[config.mk]
export PLATFORM = ihp-sg13g2
export DESIGN_NAME = quotient_bcd_converter
export DESIGN_NICKNAME = d
export VERILOG_FILES = /design/src/rtl/quotient_bcd_converter.sv
export SDC_FILE = /design/constraint.sdc
export NUM_CORES = 1
export LEC_CHECK = 0
export ABC_AREA = 1
export ABC_CLOCK_PERIOD_IN_PS = 3100
export BUFFER_PORTS_ARGS = -buffer_cell sg13g2_buf_4
export CORE_UTILIZATION = 55
export CTS_CLUSTER_SIZE = 4
export DETAILED_ROUTE_END_ITERATION = 16
export GPL_ROUTABILITY_DRIVEN = 0
export GPL_TIMING_DRIVEN = 0
export PLACE_DENSITY = 0.88
export SLEW_MARGIN = 20
export SYNTH_ARGS = -nofsm -noshare
export SYNTH_HDL_FRONTEND = slang
export SYNTH_SLANG_ARGS = --single-unit
export TNS_END_PERCENT = 1
[constraint.sdc]
create_clock -name clk_i -period 3.1 [get_ports clk_i]
set_clock_uncertainty 0.2 [all_clocks]
set_input_delay 0.465 -clock clk_i [delete_from_list [all_inputs] [get_ports clk_i]]
set_output_delay 0.465 -clock clk_i [all_outputs]
set_load 0.05 [all_outputs]
[src/rtl/quotient_bcd_converter.sv]
// quotient_bcd_converter
//
// Converts a 9-bit divider quotient into three BCD digits. It uses a serial
// double-dabble that takes nine cycles. A quotient equal to ERR_CODE marks a
// divide-by-zero. That case skips the conversion and presents F/F/F with
// error_o set.
//
// Handshake: the result is offered while bcd_valid_o is high (the HOLD state).
// It is consumed on any rising edge where bcd_valid_o and bcd_ready_i are both
// high. bcd_valid_o comes straight from state, never from bcd_ready_i. Once
// raised, bcd_valid_o and the digits do not change until that edge.
//
// Ports
//   clk_i        rising-edge clock
//   reset_i      asynchronous, active-high reset
//   quotient_i   divider result, sampled only while finish_i is high
//   finish_i     one-cycle pulse marking quotient_i valid
//   bcd_ready_i  consumer ready to take the presented result
//   busy_o       high while converting (SHIFT)
//   bcd_valid_o  high while the result is presented (HOLD)
//   hundreds_o   BCD hundreds digit (F on error)
//   tens_o       BCD tens digit (F on error)
//   ones_o       BCD ones digit (F on error)
//   error_o      captured quotient was ERR_CODE; meaningful with bcd_valid_o
//   overrun_o    one-cycle pulse after a finish_i pulse was dropped
//   fsm_state    current FSM state, for observation (0 IDLE, 1 SHIFT, 2 HOLD)

module quotient_bcd_converter #(
    parameter logic [8:0] ERR_CODE = 9'h1FF
) (
    input  logic       clk_i,
    input  logic       reset_i,
    input  logic [8:0] quotient_i,
    input  logic       finish_i,
    input  logic       bcd_ready_i,
    output logic       busy_o,
    output logic       bcd_valid_o,
    output logic [3:0] hundreds_o,
    output logic [3:0] tens_o,
    output logic [3:0] ones_o,
    output logic       error_o,
    output logic       overrun_o,
    output logic [1:0] fsm_state
);

    typedef enum logic [1:0] {
        IDLE  = 2'd0,
        SHIFT = 2'd1,
        HOLD  = 2'd2
    } state_t;

    // The ninth shift is performed when the counter reads 8.
    localparam logic [3:0] LAST_SHIFT = 4'd8;

    state_t      state;
    state_t      state_next;

    logic [8:0]  shreg;
    logic [11:0] acc;
    logic [3:0]  cnt;
    logic [3:0]  hundreds_q;
    logic [3:0]  tens_q;
    logic [3:0]  ones_q;
    logic        error_q;
    logic        overrun_q;

    logic        accept;
    logic        load_num;
    logic        load_err;
    logic        do_shift;
    logic        overrun_next;
    logic [11:0] acc_adj;
    logic [11:0] acc_shifted;

    function automatic logic [3:0] add3(input logic [3:0] d);
        return (d >= 4'd5) ? d + 4'd3 : d;
    endfunction

    // Double-dabble step: first correct each digit, then shift in the next
    // quotient bit from the top of the shift register.
    always_comb begin
        acc_adj     = {add3(acc[11:8]), add3(acc[7:4]), add3(acc[3:0])};
        acc_shifted = {acc_adj[10:0], shreg[8]};
    end

    always_ff @(posedge clk_i or posedge reset_i) begin
        if (reset_i) begin
            state <= IDLE;
        end else begin
            state <= state_next;
        end
    end

    always_comb begin
        state_next   = state;
        accept       = 1'b0;
        load_num     = 1'b0;
        load_err     = 1'b0;
        do_shift     = 1'b0;
        overrun_next = 1'b0;

        case (state)
            IDLE: begin
                accept = finish_i;
            end
            SHIFT: begin
                do_shift = 1'b1;
                if (cnt == LAST_SHIFT) begin
                    state_next = HOLD;
                end
                // The shift register is in use, so a new quotient is dropped.
                if (finish_i) begin
                    overrun_next = 1'b1;
                end
            end
            HOLD: begin
                if (bcd_ready_i) begin
                    // On the handshake edge a new quotient can be taken at
                    // once, so IDLE is skipped.
                    accept = finish_i;
                    if (!finish_i) begin
                        state_next = IDLE;
                    end
                end else if (finish_i) begin
                    overrun_next = 1'b1;
                end
            end
            default: begin
                state_next = IDLE;
            end
        endcase

        if (accept) begin
            if (quotient_i == ERR_CODE) begin
                load_err   = 1'b1;
                state_next = HOLD;
            end else begin
                load_num   = 1'b1;
                state_next = SHIFT;
            end
        end
    end

    always_ff @(posedge clk_i or posedge reset_i) begin
        if (reset_i) begin
            shreg      <= 9'd0;
            acc        <= 12'd0;
            cnt        <= 4'd0;
            hundreds_q <= 4'd0;
            tens_q     <= 4'd0;
            ones_q     <= 4'd0;
            error_q    <= 1'b0;
            overrun_q  <= 1'b0;
        end else begin
            overrun_q <= overrun_next;
            if (load_num) begin
                shreg   <= quotient_i;
                acc     <= 12'd0;
                cnt     <= 4'd0;
                error_q <= 1'b0;
            end else if (load_err) begin
                error_q    <= 1'b1;
                hundreds_q <= 4'hF;
                tens_q     <= 4'hF;
                ones_q     <= 4'hF;
            end else if (do_shift) begin
                acc   <= acc_shifted;
                shreg <= {shreg[7:0], 1'b0};
                cnt   <= cnt + 4'd1;
                if (cnt == LAST_SHIFT) begin
                    hundreds_q <= acc_shifted[11:8];
                    tens_q     <= acc_shifted[7:4];
                    ones_q     <= acc_shifted[3:0];
                end
            end
        end
    end

    assign busy_o      = (state == SHIFT);
    assign bcd_valid_o = (state == HOLD);
    assign hundreds_o  = hundreds_q;
    assign tens_o      = tens_q;
    assign ones_o      = ones_q;
    assign error_o     = error_q;
    assign overrun_o   = overrun_q;
    assign fsm_state   = state;

endmodule

Yosys cells after proc, flatten, opt, wreduce, memory -nomap -nowiden
Index checks and enable logic that the tools add are counted.
{"block": "totals", "reg_bits": 41, "output_inout_bits": 18}
{"block": "op_classes", "order_cmp": 3, "n_mux": 39, "n_eq_ne": 9, "n_addsub": 4, "reduce_logical": 8, "bitwise": 1}
{"operator": "$mux W4", "n": 14}
{"operator": "$mux W12", "n": 3}
{"operator": "$mux W9", "n": 3}
{"operator": "$ge A4 B3 Y1 const B", "n": 3}
{"operator": "$mux W1", "n": 10}
{"operator": "$mux W2", "n": 5}
{"operator": "$eq A9 B9 Y1 const B", "n": 1}
{"operator": "$add A4 B2 Y4 const B", "n": 2}
{"operator": "$reduce_bool A2 Y1", "n": 4}
{"operator": "$ne A3 B2 Y1 const B", "n": 2}
{"operator": "$pmux W2 S3", "n": 1}
{"operator": "$add A4 B1 Y4 const B", "n": 1}
{"operator": "$eq A4 B4 Y1 const B", "n": 1}
{"operator": "$ne A2 B2 Y1 const B", "n": 2}
{"operator": "$pmux W1 S2", "n": 2}
{"operator": "$reduce_and A4 Y1", "n": 1}
{"operator": "$add A3 B2 Y3 const B", "n": 1}
{"operator": "$mux W3", "n": 1}
{"operator": "$ne A3 B1 Y1 const B", "n": 1}
{"operator": "$reduce_and A3 Y1", "n": 1}
{"operator": "$eq A2 B1 Y1 const B", "n": 1}
{"operator": "$eq A2 B2 Y1 const B", "n": 1}
{"operator": "$logic_not A2 Y1", "n": 1}
{"operator": "$reduce_and A2 Y1", "n": 1}
{"operator": "$not A1 Y1", "n": 1}

Longest topological paths before layout
Gate-level depths: netlist of the first run.
{"block": "logic_depth", "ltp_word": 5, "ltp_mapped": 8, "ltp_nobuf": 7}

Least setup slack after synthesis of the first run
No wires, ideal clock.
{"block": "synth_timing", "path_type": "register to output", "from": "register state[0] (netlist: fsm_state[0])", "to": "output busy_o", "path_stages_with_launch": 4, "t_arrival_ns": 0.861, "path_buffers": 1, "slack_ns": 1.574, "t_required_ns": 2.435, "cell_sequence": "dfrbpq_1 -> inv_1 -> nor2_2 -> buf_1"}
{"block": "synth_between", "elab_chain_cells": 1}
{"element": "from (decl)", "line": "55", "source": "state_t state;"}
{"element": "from (signal assigned)", "line": "90", "source": "state <= state_next;"}
{"element": "$eq A2 B1 Y1", "line": "179", "source": "assign busy_o = (state == SHIFT);"}
{"element": "to (decl)", "line": "36", "source": "output logic busy_o,"}
Every way passes these cells.

Final worst setup path of the first run
Same ends and word-level chain as after synthesis.

==> results of run 1 <==
## worst max path at each step
| stage | to | cells after the start |
|---|---|---|
| CTS | busy_o | 5 |
| finish | busy_o | 5 |
| floorplan | acc[0] | 1 |
| global placement | acc[3] | 2 |
| detailed placement | acc[0] | 9 |
| global route | busy_o | 5 |
## stage by stage
| stage | std cells | utilization [%] | worst slack, ps | area, sq um | total power [W] |
|---|---|---|---|---|---|
| after floorplan | 244 | - | 1510 | 3690 | 0.00170 |
| final | 307 | 68.5 | 1370 | 4410 | 0.00222 |
| after detailed placement | 291 | 65.9 | 1350 | 4240 | 0.00199 |
| after CTS | 307 | 68.5 | 1370 | 4410 | 0.00223 |
| after global routing | 307 | 68.5 | 1250 | 4410 | 0.00236 |
| after global placement | 274 | 64.0 | 1210 | 4120 | 0.00193 |
## power breakdown
part / switching, W / internal (W) / total (W)
Sequential: 0.0000970 / 0.00105 / 0.00115
Combinational: 0.000522 / 0.000312 / 0.000833
Clock: 0.000124 / 0.000113 / 0.000237
## kinds of logic (layout without fill, tap and decap cells)
group	Yosys count	in the layout	synth area share, %
AOI/OAI and AO/OA	29	29	7.14
buffers and inverters	37	100	6.75
xor gates and xnor gates	7	7	2.76
DFF	41	41	54.5
and+or+nand+nor	130	130	28.9
## state kept, by name (all words and copies together), names as in the netlist
name / cells
error_o: 1
overrun_o: 1
acc: 12
ones_o: 4
fsm_state: 2
cnt: 4
hundreds_o: 4
shreg: 9
tens_o: 4
## routing by layer
metal   GRT usage [%]  vias up  wire [microns]
Metal5              0        -               0
Metal4              0        0             187
Metal1              -      936               -
Metal2           19.8      822            3550
Metal3           11.8       41            3100
## final cells by class
class,instances,area (sq um)
clock buffer,9,131
multi-input combinational,166,1430
buffer,9,92.5
inverter,28,156
sequential,41,2010
clock inverter,7,38.1
timing repair buffer,47,559
fill,325,2030
## cells in the final DEF (no fill, tap or decap), drive strengths merged
master	count
nand3	36
nand2b	1
nor3	3
buf	65
a21oi	8
dfrbpq	41
inv	35
nor2b	5
nand2	70
and2	1
nor2	13
nand4	1
xnor2	7
o21ai	21
## worst reg2reg max path, delay by kind of cell (launching register included)
| family | cells | stage delay (ps) |
|---|---|---|
| buffers and inverters | 5 | 560 |
| flip-flops | 1 | 220 |
| AND/OR/NAND/NOR | 4 | 350 |
==> results.cfg, run 1 <==
[worst_hold_path]
worstHoldEndpoint = shreg[0]
worst_hold_path.num_cells = 2
min_from = shreg[0]
worst_hold_path_type = register to register

[setup_path]
r2r_cells = 9
critPathLaunch = fsm_state[0]
cp.arrival_ps = 1060
rrSetupSlack_ps = 1640
crit_fanout = 8
crit_chain = inv_1, nor2_2, buf_1, buf_1, buf_4
startpoint_type = register
cpLargestDelayFamily = buffers and inverters
cpPeakStageDelay_ps = 220
critical_path_class = register to output pin
reg2reg_to = ones_o[1]
worst_path_most_repeated_cell = buf_1
end_kind = output pin
timing.rr.start = fsm_state[0]
worst-path-buf-inv = 4
required_ps = 2430
critical_path.slowest_cell = dfrbpq_1

[timing]
slew-limit-headroom_pct = 90.9
drv_fanout = 0
slew_viol_final = 0
worst_slew_pin_slew_ps = 228
setup_tns_ps = 0
rsz0062_at_grt = false
setup_viol = 0
period_minus_slack_ps = 1730
hold_ws_ps = 107
finalCritPeriodShare_pct = 55.7
max_freq_ghz = 0.580
hold_viol = 0

[cts]
cts.clk_slew.worst_paths_ps = 40
cts_tree = built
root_buffer = buf_4
cts_inserted_buffers = 9
cts_sinks = 41
hold_buffers = 0
clock_latency_ps = 230
cts_buffer_depth = 2
htree_levels = 3
postCtsSetupBuffers = 0
cts_resized = 0

[finish]
fin_nets = 315
diodes = 0
area_growth_pct = 19.7
layout-drive-gt1-share_pct = 17.6

[logic_synthesis]
synth_top_area_share_pct = 54.5
ys_warn_count = 1
ys.flop_type = dfrbpq_1
synth_top_area_cell = dfrbpq_1
netlist_instances = 244
synth_most_common_cell = nand2_1
synth_common_cells = nand2_1, dfrbpq_1, nand3_1, inv_1, o21ai_1
netlist_area_sq_mm = 0.00369
synth.distinct_cells = 21
synth_nets = 257
synth.area.top_cells = dfrbpq_1, nand2_1, nand3_1
ys_ff_latch = 41
avgSynthCellArea_sq_um = 15.1
ys_seq_area_share_pct = 54.5

[power_and_ir_drop]
p_leak_nw = 151
power_density_mw_per_mm2 = 503
worst_ir_drop_vdd_uv = 5550

[route]
avgViaCountPerCell = 5.86
routed_wl_microns = 6840
ant_nets = 0
drc = 0
drt_iter0_drc = 139
dr.pass1.iters = 4
wl_per_cell_microns = 22.3
num_vias = 1799

[grt]
gr-total-overflow = 0
grt_pass1_vias = 1915
grt_start_max_net_pins = 9
grt_pass1_wl_microns = 11600
globalRouteTotalUtil_pct = 7.63
antenna_found_initial = 0

[floorplan]
dieWidth_microns = 117
initial_core_util_pct = 57.2
taps = 0
die_h_microns = 117
dieArea_sq_mm = 0.0137
io_pins = 31
coreArea_sq_mm = 0.00644
placementRows = 21

[outcome]
status = finished, final reports clean

[placed_design]
port_buffers = 30
dpl.hpwl_microns = 5370

[run]
cap_violations = 0
(Power assumes the default switching activity.)
==> inputs of run 2 (changes only) <==
--- a/config.mk
+++ b/config.mk
@@ -6,7 +6,7 @@
 export NUM_CORES = 1
 export LEC_CHECK = 0
 export ABC_AREA = 1
-export ABC_CLOCK_PERIOD_IN_PS = 3100
+export ABC_CLOCK_PERIOD_IN_PS = 1800
 export BUFFER_PORTS_ARGS = -buffer_cell sg13g2_buf_4
 export CORE_UTILIZATION = 55
 export CTS_CLUSTER_SIZE = 4
==> constraint.sdc (replaced) <==
create_clock -name clk_i -period 1.8 [get_ports clk_i]
set_clock_uncertainty 0.2 [all_clocks]
set_input_delay 0.27 -clock clk_i [delete_from_list [all_inputs] [get_ports clk_i]]
set_output_delay 0.27 -clock clk_i [all_outputs]
set_load 0.05 [all_outputs]
==> results.cfg, run 2 (same netlist as run 1, synthesis figures left out) <==
[setup_path]
startpoint_type = input pin
critical_path_class = input pin to register
cp.arrival_ps = 1590
end_kind = register
crit_fanout = 8
required_ps = 1700

[floorplan]
initial_core_util_pct = 57.2
coreArea_sq_mm = 0.00644
dieArea_sq_mm = 0.0137
dieWidth_microns = 117
taps = 0
io_pins = 31
placementRows = 21
die_h_microns = 117

[route]
dr.pass1.iters = 4
avgViaCountPerCell = 5.85
num_vias = 1807
drc = 0
drt_iter0_drc = 133
routed_wl_microns = 6850
ant_nets = 0
wl_per_cell_microns = 22.2

[grt]
grt_start_max_net_pins = 9
antenna_found_initial = 0
grt_pass1_wl_microns = 11600
gr-total-overflow = 0
globalRouteTotalUtil_pct = 7.63
grt_pass1_vias = 1915

[power_and_ir_drop]
worst_ir_drop_vdd_uv = 9560
p_leak_nw = 150
power_w = 0.00383
comb_power_share_pct = 37.5
clockPowerShare_pct = 10.7
switching_share_pct = 33.4
power.internal_w = 0.00255
net-switching-power_w = 0.00128
power_density_mw_per_mm2 = 861
pwr-share-seq_pct = 51.8

[placed_design]
port_buffers = 30
place_ws_ps = 248
dpl.hpwl_microns = 5370

[timing]
finalCritPeriodShare_pct = 93.6
hold_viol = 0
period_minus_slack_ps = 1680
rsz0062_at_grt = false
worst_slew_pin_slew_ps = 230
slew-limit-headroom_pct = 90.8
slew_viol_final = 0
layout_setup_ws_ps = 115
max_freq_ghz = 0.594
setup_tns_ps = 0
setup_viol = 0
drv_fanout = 0

[cts]
cts_resized = 0
clock_latency_ps = 230
root_buffer = buf_4
htree_levels = 3
postCtsSetupBuffers = 0
cts_inserted_buffers = 9
cts_buffer_depth = 2
cts_tree = built
hold_buffers = 0
cts_sinks = 41
cts.clk_slew.worst_paths_ps = 40

[finish]
top_register = acc
largest_register_ffs = 12
fin_nets = 317
reg_top3 = acc: 12 flops, shreg: 9 flops
area_growth_pct = 20.6
nFillCells = 323
diodes = 0
final_cell_mix = nand2_1, buf_4, dfrbpq_1, nand3_1, inv_1
layout-drive-gt1-share_pct = 17.5
mostFrequentLayoutCell = nand2_1

[worst_hold_path]
worst_hold_path_type = input pin to register

[run]
cap_violations = 0

[outcome]
status = finished, final reports clean
-- run 2: changes by cell type in the layout (fill, tap and decap cells not counted) --
cell | previous run | this run
dlygate4sd3_1 | 0 | 2
-- run 2: stage by stage --
step	std cells	hold slack, ps	utilization, %	instance area [sq um]
detailed placement	291	95.2	65.9	4240
floorplan	244	76.5	-	3690
finish	309	33.1	69.0	4450
CTS	307	9.17	68.5	4410
global placement	274	91.2	64.0	4120
global route	309	29.0	69.0	4450
-- run 2: power groups by stage --
stage          combinational (W)  clock, W  sequential (W)
2_1_floorplan           0.000724         0         0.00221
3_5_place_dp             0.00143         0         0.00200
5_1_grt                  0.00160  0.000448         0.00202
3_3_place_gp             0.00134         0         0.00198
6_report                 0.00144  0.000409         0.00198
4_1_cts                  0.00144  0.000411         0.00198
-- run 2: area by class of cell --
type | count | area, sq um | area share, %
Sequential cell | 41 | 2010 | 45.2
Multi-Input combinational cell | 166 | 1430 | 32.1
Timing Repair Buffer | 49 | 591 | 13.3
Inverter | 28 | 156 | 3.51
Clock buffer | 9 | 131 | 2.94
Buffer | 9 | 92.5 | 2.08
Clock inverter | 7 | 38.1 | 0.857
-- run 2: critical path, cell delays in order --
cell and delay (ps):
dlygate4sd3_1 350, buf_4 80, inv_1 50, nor3_2 160, nand2_2 160, nand2_2 100, buf_4 120, buf_1 200
o21ai_1 110
-- run 2: final timing paths --
| kind | to | cells after the start | slack, ps | start |
|---|---|---|---|---|
| max | acc[4] | 9 | 120 | finish_i |
| min | shreg[3] | 3 | 30 | quotient_i[3] |
| max reg2reg | acc[4] | 8 | 330 | fsm_state[0] |
| min reg2reg | shreg[0] | 2 | 110 | shreg[0] |
| max in group asynchronous | acc[9] | 4 | 870 | reset_i |
| min in group asynchronous | tens_o[2] | 3 | 230 | reset_i |
-- run 2: routing by layer --
| layer | wire length, microns | global-route usage [%] | vias to the layer above |
|---|---|---|---|
| Metal1 | - | - | 944 |
| Metal2 | 3550 | 19.8 | 825 |
| Metal3 | 3100 | 11.8 | 38 |
| Metal4 | 192 | 0 | 0 |
| Metal5 | 0 | 0 | - |
==> inputs of run 3 (changes only) <==
--- a/config.mk
+++ b/config.mk
@@ -8,11 +8,11 @@
 export ABC_AREA = 1
 export ABC_CLOCK_PERIOD_IN_PS = 1800
 export BUFFER_PORTS_ARGS = -buffer_cell sg13g2_buf_4
+export CAP_MARGIN = 20
 export CORE_UTILIZATION = 55
 export CTS_CLUSTER_SIZE = 4
 export DETAILED_ROUTE_END_ITERATION = 16
 export GPL_ROUTABILITY_DRIVEN = 0
-export GPL_TIMING_DRIVEN = 0
 export PLACE_DENSITY = 0.88
 export SLEW_MARGIN = 20
 export SYNTH_ARGS = -nofsm -noshare
==> results.cfg, run 3 (same netlist as run 1, synthesis figures left out) <==
[outcome]
status = finished, final reports clean

[route]
wl_metal3_microns = 2720
wl_per_cell_microns = 20.8
ant_nets = 0
drc = 0
avgViaCountPerCell = 5.79
wl_metal4_microns = 353
num_vias = 1736
drt_iter0_drc = 104
dr.pass1.iters = 4
routed_wl_microns = 6240
top_layer = Metal4
routedLengthmetal2_microns = 3170

[worst_hold_path]
worst_hold_path.num_cells = 3
worst_hold_path_type = input pin to register

[cts]
hold_buffers = 0
root_buffer = buf_4
htree_levels = 3
cts.clk_slew.worst_paths_ps = 40
clock_latency_ps = 220
postCtsSetupBuffers = 0
cts_resized = 0
cts_inserted_buffers = 9
cts_buffer_depth = 2
cts_tree = built
cts_sinks = 41

[finish]
diodes = 0
mostFrequentLayoutCell = nand2_1
area_growth_pct = 17.7
top_register = acc
layout-drive-gt1-share_pct = 16.7
reg_top3 = acc: 12 flops, shreg: 9 flops
final_cell_mix = nand2_1, dfrbpq_1, buf_4, nand3_1, inv_1
final_cells = 300
fin_nets = 308
largest_register_ffs = 12

[grt]
gr-total-overflow = 0
globalRouteTotalUtil_pct = 6.86
antenna_found_initial = 0
grt_pass1_wl_microns = 10600
grt_start_max_net_pins = 9
grt_pass1_vias = 1749

[timing]
finalCritPeriodShare_pct = 80.9
worst_slew_pin_slew_ps = 230
setup_tns_ps = 0
rsz0062_at_grt = false
setup_viol = 0
slew_viol_final = 0
period_minus_slack_ps = 1460
max_freq_ghz = 0.687
slew-limit-headroom_pct = 90.8
hold_viol = 0
drv_fanout = 0

[floorplan]
placementRows = 21
dieArea_sq_mm = 0.0137
taps = 0
io_pins = 31
coreArea_sq_mm = 0.00644
initial_core_util_pct = 57.2
die_h_microns = 117
dieWidth_microns = 117

[setup_path]
end_kind = output pin
required_ps = 1330
crit_fanout = 7
startpoint_type = register
r2r_cells = 8
cp.arrival_ps = 990
critical_path_class = register to output pin

[placed_design]
placed_cells = 284
port_buffers = 30
dpl.hpwl_microns = 4970

[power_and_ir_drop]
power_density_mw_per_mm2 = 870
p_leak_nw = 157
worst_ir_drop_vdd_uv = 7450

[run]
cap_violations = 0
## run 3: cell count changes in the layout (fill, tap and decap cells not counted)
cell / before / now
buf_2: 3 / 2
dlygate4sd3_1: 2 / 0
buf_1: 20 / 17
buf_4: 42 / 39
## run 3: final timing paths
| check | start | slack (ps) | endpoint |
|---|---|---|---|
| max | fsm_state[0] | 340 | busy_o |
| min | finish_i | 20 | overrun_o |
| max reg2reg | cnt[0] | 460 | ones_o[2] |
| min reg2reg | shreg[0] | 110 | shreg[0] |
| max in group asynchronous | reset_i | 830 | shreg[5] |
| min in group asynchronous | reset_i | 190 | acc[6] |
## run 3: worst max-delay path, stage by stage, from the launching register on
cell,delay [ps]
dfrbpq_1,230
inv_1,60
nor2_2,140
buf_1,180
buf_4,160
## run 3: cell type report
type | instances | area (sq um)
clock buffers | 9 | 131
flip-flops and latches | 41 | 2010
clock inverters | 7 | 38.1
fillers | 319 | 2100
inverters | 28 | 156
multi-input cells | 166 | 1430
repair buffers | 49 | 577
## run 3: where the power goes
| group | internal (W) | switching (W) |
|---|---|---|
| Sequential | 0.00182 | 0.000166 |
| Clock | 0.000195 | 0.000207 |
| Combinational | 0.000514 | 0.000878 |
| Total | 0.00252 | 0.00125 |
## run 3: through the flow
step	instance area (sq um)	total power [W]	setup slack [ps]	hold WS [ps]	util, %
2_1_floorplan	3690	0.00294	408	76.5	-
3_3_place_gp	4170	0.00334	355	93.0	64.8
3_5_place_dp	4170	0.00339	349	106	64.8
4_1_cts	4340	0.00380	311	10.1	67.4
5_1_grt	4340	0.00401	233	10.5	67.4
6_report	4340	0.00378	344	20.2	67.4
## run 3: routing by layer
layer | vias to the layer above | GRT usage, %
Metal5 | - | 0
Metal4 | 0 | 0
Metal3 | 64 | 9.74
Metal2 | 753 | 18.9
Metal1 | 919 | -
